File: src/rtl/sdu_uart_pkg.sv
// Shared definitions for the serial debug unit UART: state encoding,
// oversample constants, sample positions and the baud divisor helper.
// Pure declarations; no logic and no ports.
package sdu_uart_pkg;

  typedef enum logic [2:0] {
    IDLE,
    START,
    DATA,
    STOP,
    WAIT_HI
  } rx_state_t;

  // Oversample factor is fixed; it is not a module parameter.
  localparam int unsigned OS = 16;

  // Oversample slots used for the three-sample majority vote.
  localparam logic [3:0] SAMP_A = 4'd7;
  localparam logic [3:0] SAMP_B = 4'd8;
  localparam logic [3:0] SAMP_C = 4'd9;

  // Baud-tick divisor: floor(clk_hz / (baud * OS)). Must come out >= 2.
  function automatic int unsigned calc_div(input int unsigned clk_hz,
                                           input int unsigned baud);
    return clk_hz / (baud * OS);
  endfunction

  function automatic logic maj3(input logic a, input logic b, input logic c);
    return (a & b) | (a & c) | (b & c);
  endfunction

endpackage

File: src/rtl/sdu_baud_tick.sv
// Oversample tick generator: free-running counter 0..DIV-1, one-cycle tick at DIV-1.
// Latency: tick is combinational from the count register.
// Backpressure: none; runs continuously after reset.
// Ports: clk (system clock), rst (sync active-high), tick (1-cycle enable).
module sdu_baud_tick #(
  parameter int unsigned DIV = 651
) (
  input  logic clk,
  input  logic rst,
  output logic tick
);

  localparam int unsigned CW = $clog2(DIV);
  localparam logic [CW-1:0] LAST = CW'(DIV - 1);

  logic [CW-1:0] cnt;

  assign tick = (cnt == LAST);

  always_ff @(posedge clk) begin
    if (rst) begin
      cnt <= '0;
    end else if (tick) begin
      cnt <= '0;
    end else begin
      cnt <= cnt + CW'(1);
    end
  end

endmodule

File: src/rtl/sdu_uart_rx.sv
// 8N1 UART receiver: 16x oversampling, 3-sample majority, one-entry output buffer.
// Latency: byte valid 1 cycle after the stop-bit decision tick; ferr/ovr likewise.
// Backpressure: vld/rdy buffer; a new byte while full and not accepted is dropped with ovr.
// Ports: clk, rst (sync active-high), rxd (async line, idles high),
//        d_rx/vld_rx/rdy_rx (byte handshake), ferr (bad stop bit), ovr (byte dropped).
module sdu_uart_rx
  import sdu_uart_pkg::*;
#(
  parameter int unsigned CLK_HZ = 100_000_000,
  parameter int unsigned BAUD   = 9600
) (
  input  logic       clk,
  input  logic       rst,
  input  logic       rxd,
  output logic [7:0] d_rx,
  output logic       vld_rx,
  input  logic       rdy_rx,
  output logic       ferr,
  output logic       ovr
);

  localparam int unsigned DIV = calc_div(CLK_HZ, BAUD);

  logic      rx_meta;
  logic      rxs;
  logic      tick;

  rx_state_t state, state_nxt;
  logic [3:0] os_cnt, os_nxt;
  logic [3:0] bit_idx, bit_nxt;   // counts to 8 so "all data bits taken" is visible
  logic [7:0] shreg, shreg_nxt;
  logic       samp_a, samp_a_nxt;
  logic       samp_b, samp_b_nxt;
  logic       bit_val;
  logic       deliver;
  logic       frame_err;

  // Two-flop synchronizer; resets to the idle line level so reset never
  // looks like a start edge by itself.
  always_ff @(posedge clk) begin
    if (rst) begin
      rx_meta <= 1'b1;
      rxs     <= 1'b1;
    end else begin
      rx_meta <= rxd;
      rxs     <= rx_meta;
    end
  end

  sdu_baud_tick #(.DIV(DIV)) u_tick (
    .clk  (clk),
    .rst  (rst),
    .tick (tick)
  );

  // Third sample is the live synchronized line on the decision tick.
  assign bit_val = maj3(samp_a, samp_b, rxs);

  always_comb begin
    state_nxt  = state;
    os_nxt     = os_cnt;
    bit_nxt    = bit_idx;
    shreg_nxt  = shreg;
    samp_a_nxt = samp_a;
    samp_b_nxt = samp_b;
    deliver    = 1'b0;
    frame_err  = 1'b0;
    if (tick) begin
      if (state != IDLE) os_nxt = os_cnt + 4'd1;
      if (os_cnt == SAMP_A) samp_a_nxt = rxs;
      if (os_cnt == SAMP_B) samp_b_nxt = rxs;
      case (state)
        IDLE: begin
          if (!rxs) begin
            state_nxt = START;
            os_nxt    = 4'd0;
          end
        end
        START: begin
          if (os_cnt == SAMP_C) begin
            if (!bit_val) begin
              state_nxt = DATA;
              bit_nxt   = 4'd0;
            end else begin
              state_nxt = IDLE;   // glitch, silently ignored
            end
          end
        end
        DATA: begin
          if (os_cnt == SAMP_C && bit_idx != 4'd8) begin
            shreg_nxt = {bit_val, shreg[7:1]};   // LSB arrives first
            bit_nxt   = bit_idx + 4'd1;
          end else if (os_cnt == 4'd15 && bit_idx == 4'd8) begin
            state_nxt = STOP;
          end
        end
        STOP: begin
          // Good stop: return to IDLE mid-stop-bit so a back-to-back start
          // edge is not missed.
          if (os_cnt == SAMP_C) begin
            if (bit_val) begin
              deliver   = 1'b1;
              state_nxt = IDLE;
            end else begin
              frame_err = 1'b1;
              state_nxt = WAIT_HI;
            end
          end
        end
        WAIT_HI: begin
          if (rxs) state_nxt = IDLE;
        end
        default: state_nxt = IDLE;
      endcase
    end
  end

  always_ff @(posedge clk) begin
    if (rst) begin
      state   <= IDLE;
      os_cnt  <= 4'd0;
      bit_idx <= 4'd0;
      shreg   <= 8'd0;
      samp_a  <= 1'b0;
      samp_b  <= 1'b0;
      d_rx    <= 8'd0;
      vld_rx  <= 1'b0;
      ferr    <= 1'b0;
      ovr     <= 1'b0;
    end else begin
      state   <= state_nxt;
      os_cnt  <= os_nxt;
      bit_idx <= bit_nxt;
      shreg   <= shreg_nxt;
      samp_a  <= samp_a_nxt;
      samp_b  <= samp_b_nxt;
      ferr    <= frame_err;
      ovr     <= 1'b0;
      if (deliver) begin
        // Same-cycle accept frees the slot, so the new byte replaces it.
        if (!vld_rx || rdy_rx) begin
          d_rx   <= shreg;
          vld_rx <= 1'b1;
        end else begin
          ovr <= 1'b1;
        end
      end else if (vld_rx && rdy_rx) begin
        vld_rx <= 1'b0;
      end
    end
  end

endmodule

File: config.mk
export PLATFORM = asap7
export DESIGN_NAME = sdu_uart_rx
export DESIGN_NICKNAME = d
export VERILOG_FILES = /design/src/rtl/sdu_uart_pkg.sv /design/src/rtl/sdu_baud_tick.sv /design/src/rtl/sdu_uart_rx.sv
export SDC_FILE = /design/constraint.sdc
export NUM_CORES = 1
export LEC_CHECK = 0
export BUFFER_PORTS_ARGS = -buffer_cell BUFx2_ASAP7_75t_R
export CAP_MARGIN = 20
export CORE_MARGIN = 1
export CORE_UTILIZATION = 35
export CORNER = TC
export CTS_CLUSTER_DIAMETER = 20
export CTS_CLUSTER_SIZE = 28
export DETAILED_ROUTE_END_ITERATION = 8
export GPL_TIMING_DRIVEN = 0
export PLACE_DENSITY = 0.54
export SLEW_MARGIN = 20
export SYNTH_ARGS = -nofsm -noshare
export SYNTH_HDL_FRONTEND = slang
export SYNTH_SLANG_ARGS = --single-unit
File: constraint.sdc
# times in ps, capacitances in fF
create_clock -name clk -period 290 [get_ports clk]
set_clock_uncertainty 20 [all_clocks]
set_input_delay 43.5 -clock clk [delete_from_list [all_inputs] [get_ports clk]]
set_output_delay 43.5 -clock clk [all_outputs]
set_load 2 [all_outputs]
# --- After elaboration in Yosys (flattened, before gate mapping) ---
# Index checks and enable logic that the tools add are counted.
word_totals:
  inputBits: 4
  latch_bits: 0
  n_memories: 0
  ff_bits: 44
  rom_bits: 0
  ramBits: 0
  out_inout_bits: 11
classes:
  n_eq_ne: 20
  order_cmp: 0
  n_bitwise: 9
  shift: 0
  n_div: 0
  multipliers: 0
  muxes: 25
  add_sub_neg: 3
  reduce_logical: 19
op_table:
  columns: ["operator", "count"]
  rows:
  - ["4-bit two-way mux", 6]
  - ["3-bit two-way mux", 7]
  - ["4-bit equality test (second input constant)", 4]
  - ["2-bit != test (second input constant)", 8]
  - ["3-bit case mux with 5 select lines", 1]
  - ["10-bit by 1-bit adder with 10-bit output (second input constant)", 1]
  - ["10-bit equality test (second input constant)", 1]
  - ["1-bit two-way mux", 9]
  - ["4-bit by 1-bit adder with 4-bit output (second input constant)", 2]
  - ["4-bit case mux with 2 select lines", 1]
  - ["2-bit AND reduction", 4]
  - ["7-bit AND reduction", 1]
  - ["3-bit by 2-bit equality test with 1-bit output (second input constant)", 2]
  - ["5-bit AND reduction", 1]
  - ["4-bit by 3-bit equality test with 1-bit output (second input constant)", 1]
  - ["4-bit != test (second input constant)", 1]
  - ["1-bit inverter", 4]
  - ["2-bit nonzero test", 2]
  - ["2-bit OR reduction", 2]
  - ["4-bit OR reduction", 1]
  - ["1-bit bitwise AND", 3]
  - ["3-bit by 1-bit equality test with 1-bit output (second input constant)", 1]
  - ["3-bit equality test (second input constant)", 1]
  - ["1-bit logical AND", 3]
  - ["8 further kinds", 9]

# --- Depth between registers and ports, before layout ---
# Gate-level depths: netlist of run 1.
depth:
  depth_word: 9
  depth_mapped: 7
  ltp_nobuf: 5

# --- Cells and area by module ---
# A second synthesis of run 1 with hierarchy kept.
hier_totals:
  cells_unflattened: 229
  area_unflattened_um2: 30.662
modules_own_cells:
  columns: ["mod", "area_per_inst_um2", "instances", "cells_per_inst", "seq_area_each_um2"]
  rows:
  - ["sdu_uart_rx", 24.465, 1, 185, 9.914]
  - ["sdu_baud_tick", 6.196, 1, 44, 2.916]

# --- Worst setup path before layout of run 1 ---
# Ideal clock, no wire load.
synth_timing:
  path_kind: "register to register"
  from: "register u_tick.cnt[5]"
  to: "register d_rx[0]"
  slack_ps: -25.8
  path_stages_with_launch: 8
  required_ps: 249.8
  period_less_slack_ps: 315.8
  t_arrival_ps: 275.6
  setup_time_ps: 20.2
  path_cell_list: "DFFHQNx1 > NAND2x1 > OR5x1 > BUFx6f > OR5x1 > BUFx6f > NOR2x1 > OA211x2"
synth_via:
  elab_chain_cells: 3
synth_lines:
  columns: ["item", "line_no", "text"]
  rows:
  - ["start, declared", "sdu_baud_tick.sv:16", "logic [CW-1:0] cnt;"]
  - ["start signal, assigned", "sdu_baud_tick.sv:26", "cnt <= cnt + CW'(1);"]
  - ["10-bit equality test", "sdu_baud_tick.sv:18", "assign tick = (cnt == LAST);"]
  - ["1-bit two-way mux", "sdu_uart_rx.sv:68", "if (tick) begin"]
  - ["2-bit AND reduction (no source line)", null, null]
  - ["end signal, assigned", "sdu_uart_rx.sv:142", "d_rx <= shreg;"]
  - ["end, declared", "sdu_uart_rx.sv:15", "output logic [7:0] d_rx,"]
# Every way passes these cells.
# A chain may end at the register's enable or synchronous reset.

# --- Worst setup path in the final report of run 1 ---
layout_timing:
  from: "register u_tick.cnt[8]"
  to: "register d_rx[4]"
# Same word-level chain as after synthesis.

==> results.md, run 1 <==
- The flow ran to the end, but the final reports show violations.
- The checks that failed: setup timing.
- The synthesized netlist occupies a cell area of 31.52 um2.
- The port buffer count is 14.
- The detail-routed via count per cell is just over 6.
- The number of antenna-violating nets in the routed design is 0.
- The growth of design area from synthesis to finish is 20.31%.
- The leakage power is slightly below 40 nW.
- The post-synthesis cell type with the largest combined area is DFFHQNx1.
- For this block, the routed nets add up to 576 um of wire.
- The leading cell type by number of instances after synthesis is DFFHQNx1.
- CTS placed an instance of BUFx2 at the clock tree root.
- The worst hold path begins at rst.
- The top-area cell type share of the netlist area is between 40% and 50%.
- In this run the register-to-register setup slack is -20 ps.
- The total power density per cell area is 8345 mW/mm2.
- At the end of the flow the core is filled with cells to 43.71%.
- The maximum net fanout on the critical path is 9.
- The number of register bits inferred by synthesis is 44.
- The capturing element type of the critical path is a register.
- The die is approximately 11 um wide.
- The effective utilization at floorplan is between 30 and 40%.
- The wire length per cell is around 1.6 um.
- The arrival time reported for the critical path endpoint is between 300 and 400 ps.
- The tool flagged a number of max-cap violations equal to 0.
- Counting I/O delays and the setup requirement, the final critical path takes 309.6 ps.
- The maximum level of the CTS H-tree is 2.
- The combined area of the multi-input logic cells is around 16 um2.
- After floorplanning, the core was sized to cover around 87 um2.
- The worst setup path category is reg -> reg.
- The relative max-transition margin is between 80% and 90%.
- The largest net degree at the start of global routing is 16.
- The final cell count without fillers is roughly 370.
- The cell count after placement is roughly 340.
- At the worst endpoint, the required time is roughly 330 ps.
- The buffer depth of the longest clock path is 2.
- Global routing used 5.395% of the available tracks across all layers.
- Setup repair after global routing could not meet its margin everywhere.
- The critical path starts at u_tick.cnt[8].
- The instance count of the mapped netlist is 254.
- The number of clock sinks is 44.
- The latest clock arrival within the worst-skew pair is 58 ps.
- The worst-case setup margin in the final layout is -19.62 ps.
- For this run, the number of Yosys warnings is 1.
- The total overflow left after global routing is 0.
- Before CTS, the worst setup slack after placement is -22.33 ps.
- The detailed-route DRC error count is 0.
- The first routing iteration left 40 violations.
- The via count of the first global-routing pass came to slightly above 2k.
- The wire length of the first global-routing pass is between 900 and 1000 um.
- 15 I/O pins were placed.
- The number of antenna diodes in the final layout is 0.
- In this run the core area contains 34 standard-cell rows.
- The number of fillers in the final layout is 450.
- The detailed-placement wirelength estimate is ~400 um.
- The number of buffers added by the clock tree synthesis step is 5.
- The total count of max-transition violations in the final report is 0.
- The CTS tree is built.
- The synthesized net count is about 260.
- The launching element type of the critical path is a register.
- At the pin with the least slew margin, the transition time is between 50 and 60 ps.
- The worst-case IR drop observed on VDD is around 2.2 mV.
- The routed layout has about 2.3k vias.
- The commonest cells after synthesis are 44 x DFFHQNx1, 43 x INVx1, 26 x NAND2x1, 23 x OA211x2, 21 x OR3x1.
- After detailed placement, the total cell area comes to ~35 um2.
- In this run the critical register-to-register path is launched from u_tick.cnt[8].
- The worst min-delay path category is in -> reg.
- The global placer's final weighted congestion is between 0.5 and 0.6.
- The commonest register cell after synthesis is DFFHQNx1.
- Clock-pin slew was measured on the worst setup and hold paths at about 47 ps.
- The number of hold violations in the final report came to 0.
- By area the synthesized netlist is led by DFFHQNx1 41%, OA211x2 8.5%, NAND2x1 7.2%.
- The number of nets in the finished design is roughly 300.
- The register area is 12.83 um2.
- The first detailed-routing pass ran for 4 iterations.
- A synthesized cell averages roughly 0.12 um2.
- The die boundary height is between 10 and 15 um.
- The worst path uses 106.8% of the clock period.
- The share of layout cells above drive strength 1 is a little under two fifths.
- The number of distinct library cells after synthesis is 29.
- After synthesis, flip-flops and latches occupy 40.70% of the total area.
- For this run, the top clock speed supported by timing is around 3.2 GHz.
- After routing the design area is approximately 38 um2.
- In the synthesized netlist the async set-or-reset flop fraction comes to 0%.
- The die outline area is approximately 130 um2.
- Setup violations remaining at the end of the flow were counted as 24.
==> flip-flops by register name, summed over array words and instances, names as in the netlist <==
signal	cells
u_tick.cnt	10
d_rx	8
shreg	8
bit_idx	4
os_cnt	4
state	3
ferr	1
ovr	1
rx_meta	1
rxs	1
samp_a	1
samp_b	1
vld_rx	1
==> final cells by class <==
type	count	share of cell area, %
flip-flops and latches	44	33.83
clock buffers	6	2.115
inverters	43	4.998
plain buffers	10	2.730
well taps	68	5.229
multi-input cells	157	42.87
repair buffers	36	7.728
clock inverters	2	0.4998
==> path summary, 6_finish.rpt <==
check,endpoint,cells after the start
setup / recovery,d_rx[4],7
hold / removal,bit_idx[3],4
setup reg to reg,d_rx[4],7
hold reg to reg,rxs,1
==> what timing repair did <==
item                                   in CTS  in global routing
setup endpoints to repair                  27                 36
setup buffers                              12                  7
gates resized for setup                     4                  6
endpoints found under the hold margin       3                  0
cloned                                      0                  1
hold buffers                                3                  0
pin swaps                                   7                 15
==> worst max-delay path, stage by stage (launching register included) <==
cell and delay, ps:
DFFHQNx1 72, INVx1 12, OR5x1 50, BUFx6f 23, OR5x1 43, BUFx6f 25
OR3x1 27, OA211x2 36
==> through the flow <==
stage               hold WS, ps  total power [mW]  TNS, ps
finish                    13.75            0.3165   -244.4
global route              13.83            0.3237   -398.7
CTS                       13.33            0.3169   -247.6
detailed placement        27.22            0.1982   -379.6
global placement          27.04            0.1983   -400.4
floorplan                 25.68            0.1958   -46.37
==> layer usage <==
| metal | vias up | part of all wire [%] | track usage, % | routed length, um |
|---|---|---|---|---|
| M2 | 1221 | 47 | 13.85 | 271 |
| M7 | - | 0 | 0 | 0 |
| M4 | 8 | 5.9 | 1.383 | 34 |
| M1 | 955 | - | - | - |
| M5 | 0 | 1.2 | 1.182 | 7 |
| M3 | 93 | 45 | 9.940 | 262 |
| M6 | 0 | 0 | 0 | 0 |
==> cell usage in the layout (no fill, tap or decap), types with 2 or more instances in the layout <==
cell,n
OA211x2,23
AND4x2,2
NOR2x2,3
OAI21x1,4
OR3x1,20
NAND2x1,24
XNOR2x2,2
OR4x1,6
AND4x1,7
INVx1,42
AOI21x1,6
OR5x1,6
BUFx3,19
OR4x2,2
NOR3x1,2
NAND2x2,2
DFFHQNx1,44
OR2x2,8
OA21x2,2
AO21x1,7
OAI22x1,2
AND3x1,9
BUFx2,27
NOR2x1,5
AND2x2,8
BUFx6f,4
==> logic make-up (layout without fill, tap and decap cells) <==
family          count (synthesis)  in the layout  share of synthesized area (%)
compound gates                 45             45                          16.47
xor+xnor                        3              3                          1.526
fa+ha+maj                       1              1                         0.4163
buf+inv                        54             97                          9.066
flops                          44             44                          40.70
simple gates                  107            108                          31.82
==> power breakdown <==
| group | internal, mW | total [mW] | switching (mW) |
|---|---|---|---|
| clock network | 0.0558 | 0.123 | 0.0667 |
| logic | 0.00703 | 0.0135 | 0.00647 |
| registers | 0.179 | 0.180 | 0.00120 |
| total | 0.242 | 0.316 | 0.0744 |
(Power assumes the default switching activity.)
==> run 2, diff against run 1 <==
--- a/config.mk
+++ b/config.mk
@@ -14,8 +14,8 @@
 export CTS_CLUSTER_SIZE = 28
 export DETAILED_ROUTE_END_ITERATION = 8
 export GPL_TIMING_DRIVEN = 0
-export PLACE_DENSITY = 0.54
-export SLEW_MARGIN = 20
+export PLACE_DENSITY_LB_ADDON = 0.12
+export SLEW_MARGIN = 40
 export SYNTH_ARGS = -nofsm -noshare
 export SYNTH_HDL_FRONTEND = slang
 export SYNTH_SLANG_ARGS = --single-unit
==> results.md, run 2 (same netlist as run 1, synthesis figures left out) <==
- The core outline area is 86.75 um2 (unchanged).
- The die outline area is 132.0 um2 (unchanged).
- The min-delay analysis places its worst path in the category in -> reg.
- Setup repair after global routing could not meet its margin everywhere.
- The worst IR drop on VDD is 2.958 mV (+36%).
- The boundary pin count is 15 (unchanged).
- The worst-case setup margin in the final layout was -4.970 ps (+14.65 ps).
- The effective utilization at floorplan is 36.34% (unchanged).
- The achievable clock frequency is 3.390 GHz (+5.0%).
- The die boundary height is 11.49 um (unchanged).
- The clock slew at the register clock pins of the worst setup and hold paths came to 45 ps (-2 ps).
- The total count of max-transition violations in the final report is 0 (unchanged).
- The maximum net fanout on the critical path is 9 (unchanged).
- The launch instance of the worst register-to-register path is u_tick.cnt[2].
- The critical path goes through INVx1, OR4x1, BUFx6f, OR5x1, BUFx6f, OR3x1, OA211x2.
- The wire length per cell came to 1.562 um (-0.77%).
- The startpoint identified for the worst hold timing path is rdy_rx.
- The antenna diode count is 0 (unchanged).
- The number of nets in the finished design is 300 (-0.33%).
- The relative max-transition margin is 82.56% (+0.89 points).
- For hold timing, the worst endpoint is ovr.
- The total placed instance area is 34.69 um2 (unchanged).
- The leakage power is 39.28 nW (+1.0%).
- The number of clock sinks is 44 (unchanged).
- The top cell types in the final layout, fill and taps aside, are 44 x DFFHQNx1, 42 x INVx1, 26 x BUFx2, 25 x NAND2x1, 23 x OA211x2.
- The critical path required time was 329 ps (about the same).
- The detailed-route DRC error count is 0 (unchanged).
- The minimum clock period after layout is 295.0 ps (-14.65 ps).
- The number of cell instances on the worst register-to-register path is 7 (unchanged).
- The register-to-register path setup slack is -5 ps (+15 ps).
- The buffer depth of the longest clock path is 2 (unchanged).
- The floorplan die width is 11.49 um (unchanged).
- The library cell appearing most often on the critical path is BUFx6f.
- The total length of routed wires is 570 um (-1.0%).
- STA classifies the critical path startpoint as a register.
- The detail-routed via count per cell is 6.219 (about the same).
- The all-layer global routing usage is 5.246% (-0.15 points).
- The maximum level of the CTS H-tree is 2 (unchanged).
- The latest clock arrival within the worst-skew pair is 57 ps (about the same).
- The total vias in the final route is 2270 (-0.31%).
- The detailed-placement wirelength estimate came to 394.4 um (-1.1%).
- The final-layout setup total negative slack came to -27.24 ps (+217.2 ps).
- The growth of design area from synthesis to finish is 20.12%.
- The number of cells on the worst hold path is 4 (unchanged).
- In the final layout, the registers with the most flip-flops are u_tick.cnt x10, d_rx x8, shreg x8.
- The run finished, with violations left.
- The endpoint identified for the worst register-to-register timing path is d_rx[0].
- The initial detailed-routing violation count is 66 (+65%).
- The length of the first detailed-routing pass in iterations is 3 (-1).
- The portion of the clock cycle consumed by the worst path in the final layout was 101.7% (-5.1 points).
- The global placer's final weighted congestion is 0.5305 (+1.2%).
- The area of all placed cells without fillers is 37.86 um2 (-0.15%).
- The worst slack on hold paths is 15.13 ps (+1.380 ps).
- More flip-flops sit in one register than any other, and that register is u_tick.cnt.
- The number of hold violations in the final report is 0 (unchanged).
- The number of fillers in the final layout is 479 (+6.4%).
- The number of antenna-violating nets in the routed design is 0 (unchanged).
- The critical path in this run is classified as reg -> reg.
- The stage delay of the slowest cell on the critical path was 66 ps (-7 ps).
- The wire length of the first global-routing pass was 929 um (-2.9%).
- The largest net degree at the start of global routing is 16 (unchanged).
- The via count of the first global-routing pass is 2012 (-1.8%).
- The arrival time reported for the critical path endpoint is 334 ps (-15 ps).
- The library cell used most frequently in the layout, excluding fill and tap cells, is DFFHQNx1.
- STA classifies the critical path endpoint as a register.
- The number of endpoints failing setup at the final stage is 8 (-67%).
- The flip-flop count of the largest register after layout is 10 (unchanged).
- The cell at the slowest stage of the critical path is DFFHQNx1.
- The number of violations of the max-capacitance limit was 0 (unchanged).
- The total congestion overflow after global routing is 0 (unchanged).
- The number of buffers added by the clock tree synthesis step is 5 (unchanged).
- The CTS tree is built.
- The total power density per cell area was 8292 mW/mm2 (-0.63%).
- The number of placement rows is 34 (unchanged).
- The final reports fail on setup timing.
- The actual transition at the worst max-transition pin came to 55.80 ps (-2.850 ps).
- The share of layout cells above drive strength 1 came to 37.37% (-0.55 points).
- The port buffer count is 14 (unchanged).
- The root buffer cell chosen for the clock tree is BUFx2.
==> run 2: changes by cell type in the layout (fill, tap and decap cells not counted), sizes merged <==
cell	change
NOR2	-1
==> run 2: worst max path at each step <==
stage	start	to	slack, ps
after detailed placement	u_tick.cnt[0]	shreg[5]	-24
final	u_tick.cnt[2]	d_rx[0]	-5
after global placement	u_tick.cnt[0]	shreg[4]	-25
after CTS	u_tick.cnt[2]	d_rx[0]	-7
after global routing	u_tick.cnt[2]	d_rx[4]	-10
after floorplan	u_tick.cnt[0]	d_rx[0]	-5
==> run 2: layout make-up <==
class	count	area [um2]	area share, %
plain buffers	10	1.108	2.926
clock buffers	6	0.8019	2.118
clock inverters	2	0.1895	0.5006
inverters	43	1.895	5.006
multi-input cells	156	16.10	42.51
flip-flops and latches	44	12.83	33.89
well taps	68	1.983	5.237
repair buffers	36	2.960	7.817
==> run 2: report_power, final <==
part	internal, mW	switching [mW]
Clock	0.0558	0.0660
Combinational	0.00564	0.00584
Sequential	0.179	0.00147
Total	0.241	0.0733
==> run 2: layer usage <==
metal | wire [um] | vias to the layer above | track usage [%]
M6 | 0 | 0 | 0
M7 | 0 | - | 0
M5 | 8 | 0 | 1.088
M3 | 272 | 64 | 10.31
M2 | 259 | 1244 | 12.55
M1 | - | 952 | -
M4 | 30 | 10 | 1.563
==> run 2: what timing repair did <==
item,CTS,global route
endpoints found under the setup margin,31,29
gates resized for setup,4,5
hold endpoints to repair,3,0
hold buffers,3,0
setup buffers,15,4
pin swaps,3,3
==> run 2: worst max-delay path: cells and delay by family (launching register included) <==
family	cells	cell delay, ps
AO/OA/AOI/OAI	1	35
buffers and inverters	3	61
flip-flops	1	66
AND/OR/NAND/NOR	3	116
==> run 2: stage by stage <==
stage	util [%]	setup WS, ps	std cells	total power, mW
2_1_floorplan	-	-5.499	254	0.1958
6_report	43.65	-4.970	365	0.3140
5_1_grt	43.65	-9.992	365	0.3209
4_1_cts	43.18	-6.846	362	0.3159
3_3_place_gp	39.98	-25.12	336	0.1983
3_5_place_dp	39.98	-23.53	336	0.1982
==> run 3, diff against run 2 <==
--- a/config.mk
+++ b/config.mk
@@ -7,7 +7,7 @@
 export LEC_CHECK = 0
 export BUFFER_PORTS_ARGS = -buffer_cell BUFx2_ASAP7_75t_R
 export CAP_MARGIN = 20
-export CORE_MARGIN = 1
+export CORE_MARGIN = 0.75
 export CORE_UTILIZATION = 35
 export CORNER = TC
 export CTS_CLUSTER_DIAMETER = 20
==> constraint.sdc (replaced) <==
# times in ps, capacitances in fF
create_clock -name clk -period 290 [get_ports clk]
set_clock_uncertainty 20 [all_clocks]
set_input_delay 58 -clock clk [delete_from_list [all_inputs] [get_ports clk]]
set_output_delay 58 -clock clk [all_outputs]
set_load 2 [all_outputs]
==> results.md, run 3 (same netlist as run 1, synthesis figures left out) <==
- The switching portion of total power is 23.65% (+0.29 points).
- The largest net degree at the start of global routing came to 16 (unchanged).
- For this design, the slowest cell found on the critical path is DFFHQNx1.
- The register-to-register path setup slack came to -9 ps (-5 ps).
- The actual transition at the worst max-transition pin is 53.86 ps (-1.940 ps).
- The internal power summed over all cells is 0.2414 mW (+0.32%).
- The combinational share of power came to 4.1% (+0.4 points).
- The combined area of the multi-input logic cells was 16.45 um2 (+2.2%).
- The tightest min-delay check is of the in -> reg type.
- The number of placement rows came to 34 (unchanged).
- The path with the worst hold slack has its endpoint at rx_meta.
- The growth of design area from synthesis to finish is 23.03%.
- The initial detailed-routing violation count is 55 (-17%).
- The global placer's final weighted congestion came to 0.5365 (+1.1%).
- The floorplan die width was 10.99 um (-4.4%).
- The number of clock sinks was 44 (unchanged).
- The length of the first detailed-routing pass in iterations is 3 (unchanged).
- The port buffer count is 14 (unchanged).
- The antenna diode count came to 0 (unchanged).
- The power share of the clock group is 38.9% (about the same).
- The worst setup path is captured at a register.
- The relative max-transition margin is 83.17% (+0.61 points).
- The detailed-placement wirelength estimate is 393.7 um (-0.18%).
- The total M4 wirelength after detailed routing is 35 um (+17%).
- The stage delay of the slowest cell on the critical path is 72 ps (+6 ps).
- The launch instance of the worst register-to-register path is u_tick.cnt[4].
- The core outline area is 86.75 um2 (unchanged).
- The total count of max-transition violations in the final report was 0 (unchanged).
- The flow ran to the end, but the final reports show violations.
- The latest clock arrival within the worst-skew pair was 58 ps (about the same).
- The clock root buffer is BUFx2.
- The detail-routed via count per cell is 6.177 (-0.68%).
- The share of layout cells above drive strength 1 was 39.67% (+2.3 points).
- The total length of routed wires is 591 um (+3.7%).
- The M2 wire length is 266 um (+2.7%).
- TritonCTS built the clock tree.
- The top layer reached by signal wires is M5.
- The via count of the first global-routing pass was 2107 (+4.7%).
- The number of buffers added by the clock tree synthesis step was 5 (unchanged).
- The library cells used most frequently in the layout, excluding fill and tap cells, are 43 x DFFHQNx1, 42 x INVx1, 27 x BUFx3, 25 x NAND2x1, 24 x BUFx2.
- The detailed-route DRC error count was 0 (unchanged).
- The all-layer global routing usage came to 5.990% (+0.74 points).
- The buffer and inverter count on the worst path is 2 (-1).
- The wire length of the first global-routing pass is 953 um (+2.6%).
- The number of cells on the worst hold path is 3 (-1).
- The total power density per cell area was 8153 mW/mm2 (-1.7%).
- The most critical setup path has its startpoint at u_tick.cnt[4].
- The worst-case setup margin in the final layout is -9.487 ps (-4.517 ps).
- Setup repair after global routing could not meet its margin everywhere.
- The launching element type of the critical path is a register.
- The portion of the clock cycle consumed by the worst path in the final layout is 103.3% (+1.6 points).
- The total design power is 0.3162 mW (+0.71%).
- The cell count after placement is 336 (unchanged).
- The flip-flop count of the largest register after layout is 10 (unchanged).
- Leaving out fill and tap cells, the most frequent cell in the layout is DFFHQNx1.
- The leakage power is 41.00 nW (+4.4%).
- The number of cell instances on the worst register-to-register path was 7 (unchanged).
- The total congestion overflow after global routing was 0 (unchanged).
- The number of hold violations in the final report is 0 (unchanged).
- The maximum net fanout on the critical path is 9 (unchanged).
- The arrival time reported for the critical path endpoint is 339 ps (+4 ps).
- In this run the most critical hold path is launched from rxd.
- The achievable clock frequency is 3.339 GHz (-1.5%).
- The checks that failed: setup timing.
- The number of endpoints failing setup at the final stage was 11 (+3).
- The net switching power figure is 0.07478 mW (+2.0%).
- The number of nets in the finished design is 308 (+2.7%).
- The signal on the critical path passes through NAND2x1, OR5x1, BUFx6f, OR5x1, BUFx6f, OR3x1, OA211x2.
- The critical path required time came to 329 ps (about the same).
- The final cell count without fillers is 373 (+2.2%).
- The register area is 12.85 um2 (+0.11%).
- The effective utilization at floorplan is 36.34% (unchanged).
- The die boundary height is 10.99 um (-4.4%).
- The total vias in the final route is 2304 (+1.5%).
- The boundary pin count is 15 (unchanged).
- The buffer depth of the longest clock path came to 2 (unchanged).
- The worst setup path category is reg -> reg.
- The share of power burned in registers is 57.0% (-0.5 points).
- The worst IR drop on VDD came to 2.483 mV (-16%).
- The register with the most flip-flops is u_tick.cnt.
- The largest registers in the layout are u_tick.cnt x10, d_rx x8, shreg x8.
- The minimum clock period after layout is 299.5 ps (+4.517 ps).
- The maximum level of the CTS H-tree is 2 (unchanged).
- The number of antenna-violating nets in the routed design is 0 (unchanged).
- The clock slew at the register clock pins of the worst setup and hold paths is 46 ps (about the same).
- The wire length per cell is 1.584 um (+1.5%).
- Broken down by cell family, the worst path's largest delay share belongs to simple AND/OR/NAND/NOR gates.
- The number of fillers in the final layout is 467 (-2.5%).
- The die outline area came to 120.8 um2 (-8.5%).
- The number of violations of the max-capacitance limit was 0 (unchanged).
- The endpoint of the worst register-to-register path is d_rx[0].
- The M3 routed wirelength is 283 um (+4.0%).
-- run 3: how the worst max path moves through the flow --
| stage | end | slack, ps | cells after the start |
|---|---|---|---|
| after floorplan | d_rx[0] | -5 | 7 |
| after global placement | shreg[6] | -24 | 6 |
| after detailed placement | shreg[5] | -23 | 6 |
| after CTS | d_rx[0] | -10 | 7 |
| after global routing | d_rx[0] | -16 | 7 |
| final | d_rx[0] | -9 | 7 |
-- run 3: layout make-up --
class	count	share of cell area (%)
buffer	11	3.083
clock buffer	6	2.068
clock inverter	2	0.4887
tap	68	5.113
inverter	43	4.887
timing repair buffer	41	8.835
sequential	44	33.12
multi-input combinational	158	42.41
-- run 3: worst reg2reg max path, stage by stage, from the launching register on --
cell and delay, ps:
DFFHQNx1 72, NAND2x1 13, OR5x1 42, BUFx6f 23
OR5x1 43, BUFx6f 25, OR3x1 29, OA211x2 35
-- run 3: stage by stage --
step                      worst slack [ps]  cell area [um2]  hold slack (ps)  TNS [ps]  util (%)
after floorplan                     -5.499            31.68            25.68    -46.37         -
after global placement              -24.11            34.69            27.71    -420.9     39.98
after detailed placement            -23.22            34.69            27.46    -400.0     39.98
after CTS                           -10.38            37.56            12.81    -75.99     43.29
after global routing                -15.80            38.78            10.03    -199.4     44.71
final                               -9.487            38.78            12.63    -76.04     44.71
-- run 3: what timing repair did --
action	in CTS	in global routing
cloned	0	2
gates resized for setup	4	8
hold endpoints to repair	1	0
setup endpoints to repair	30	27
pin swaps	3	14
setup buffers	18	8
hold buffers	1	0
-- run 3: power groups by stage --
stage | Combinational [mW] | Clock, mW | Sequential, mW
2_1_floorplan | 0.00671 | 0 | 0.189
3_3_place_gp | 0.00893 | 0 | 0.189
3_5_place_dp | 0.00888 | 0 | 0.189
4_1_cts | 0.0109 | 0.124 | 0.181
5_1_grt | 0.0136 | 0.130 | 0.180
6_report | 0.0129 | 0.123 | 0.180
-- run 3: layer usage --
layer / global-route usage [%] / vias to the layer above
M1: - / 970
M2: 14.25 / 1246
M3: 11.92 / 80
M4: 1.653 / 8
M5: 1.204 / 0
M6: 0 / 0
M7: 0 / -
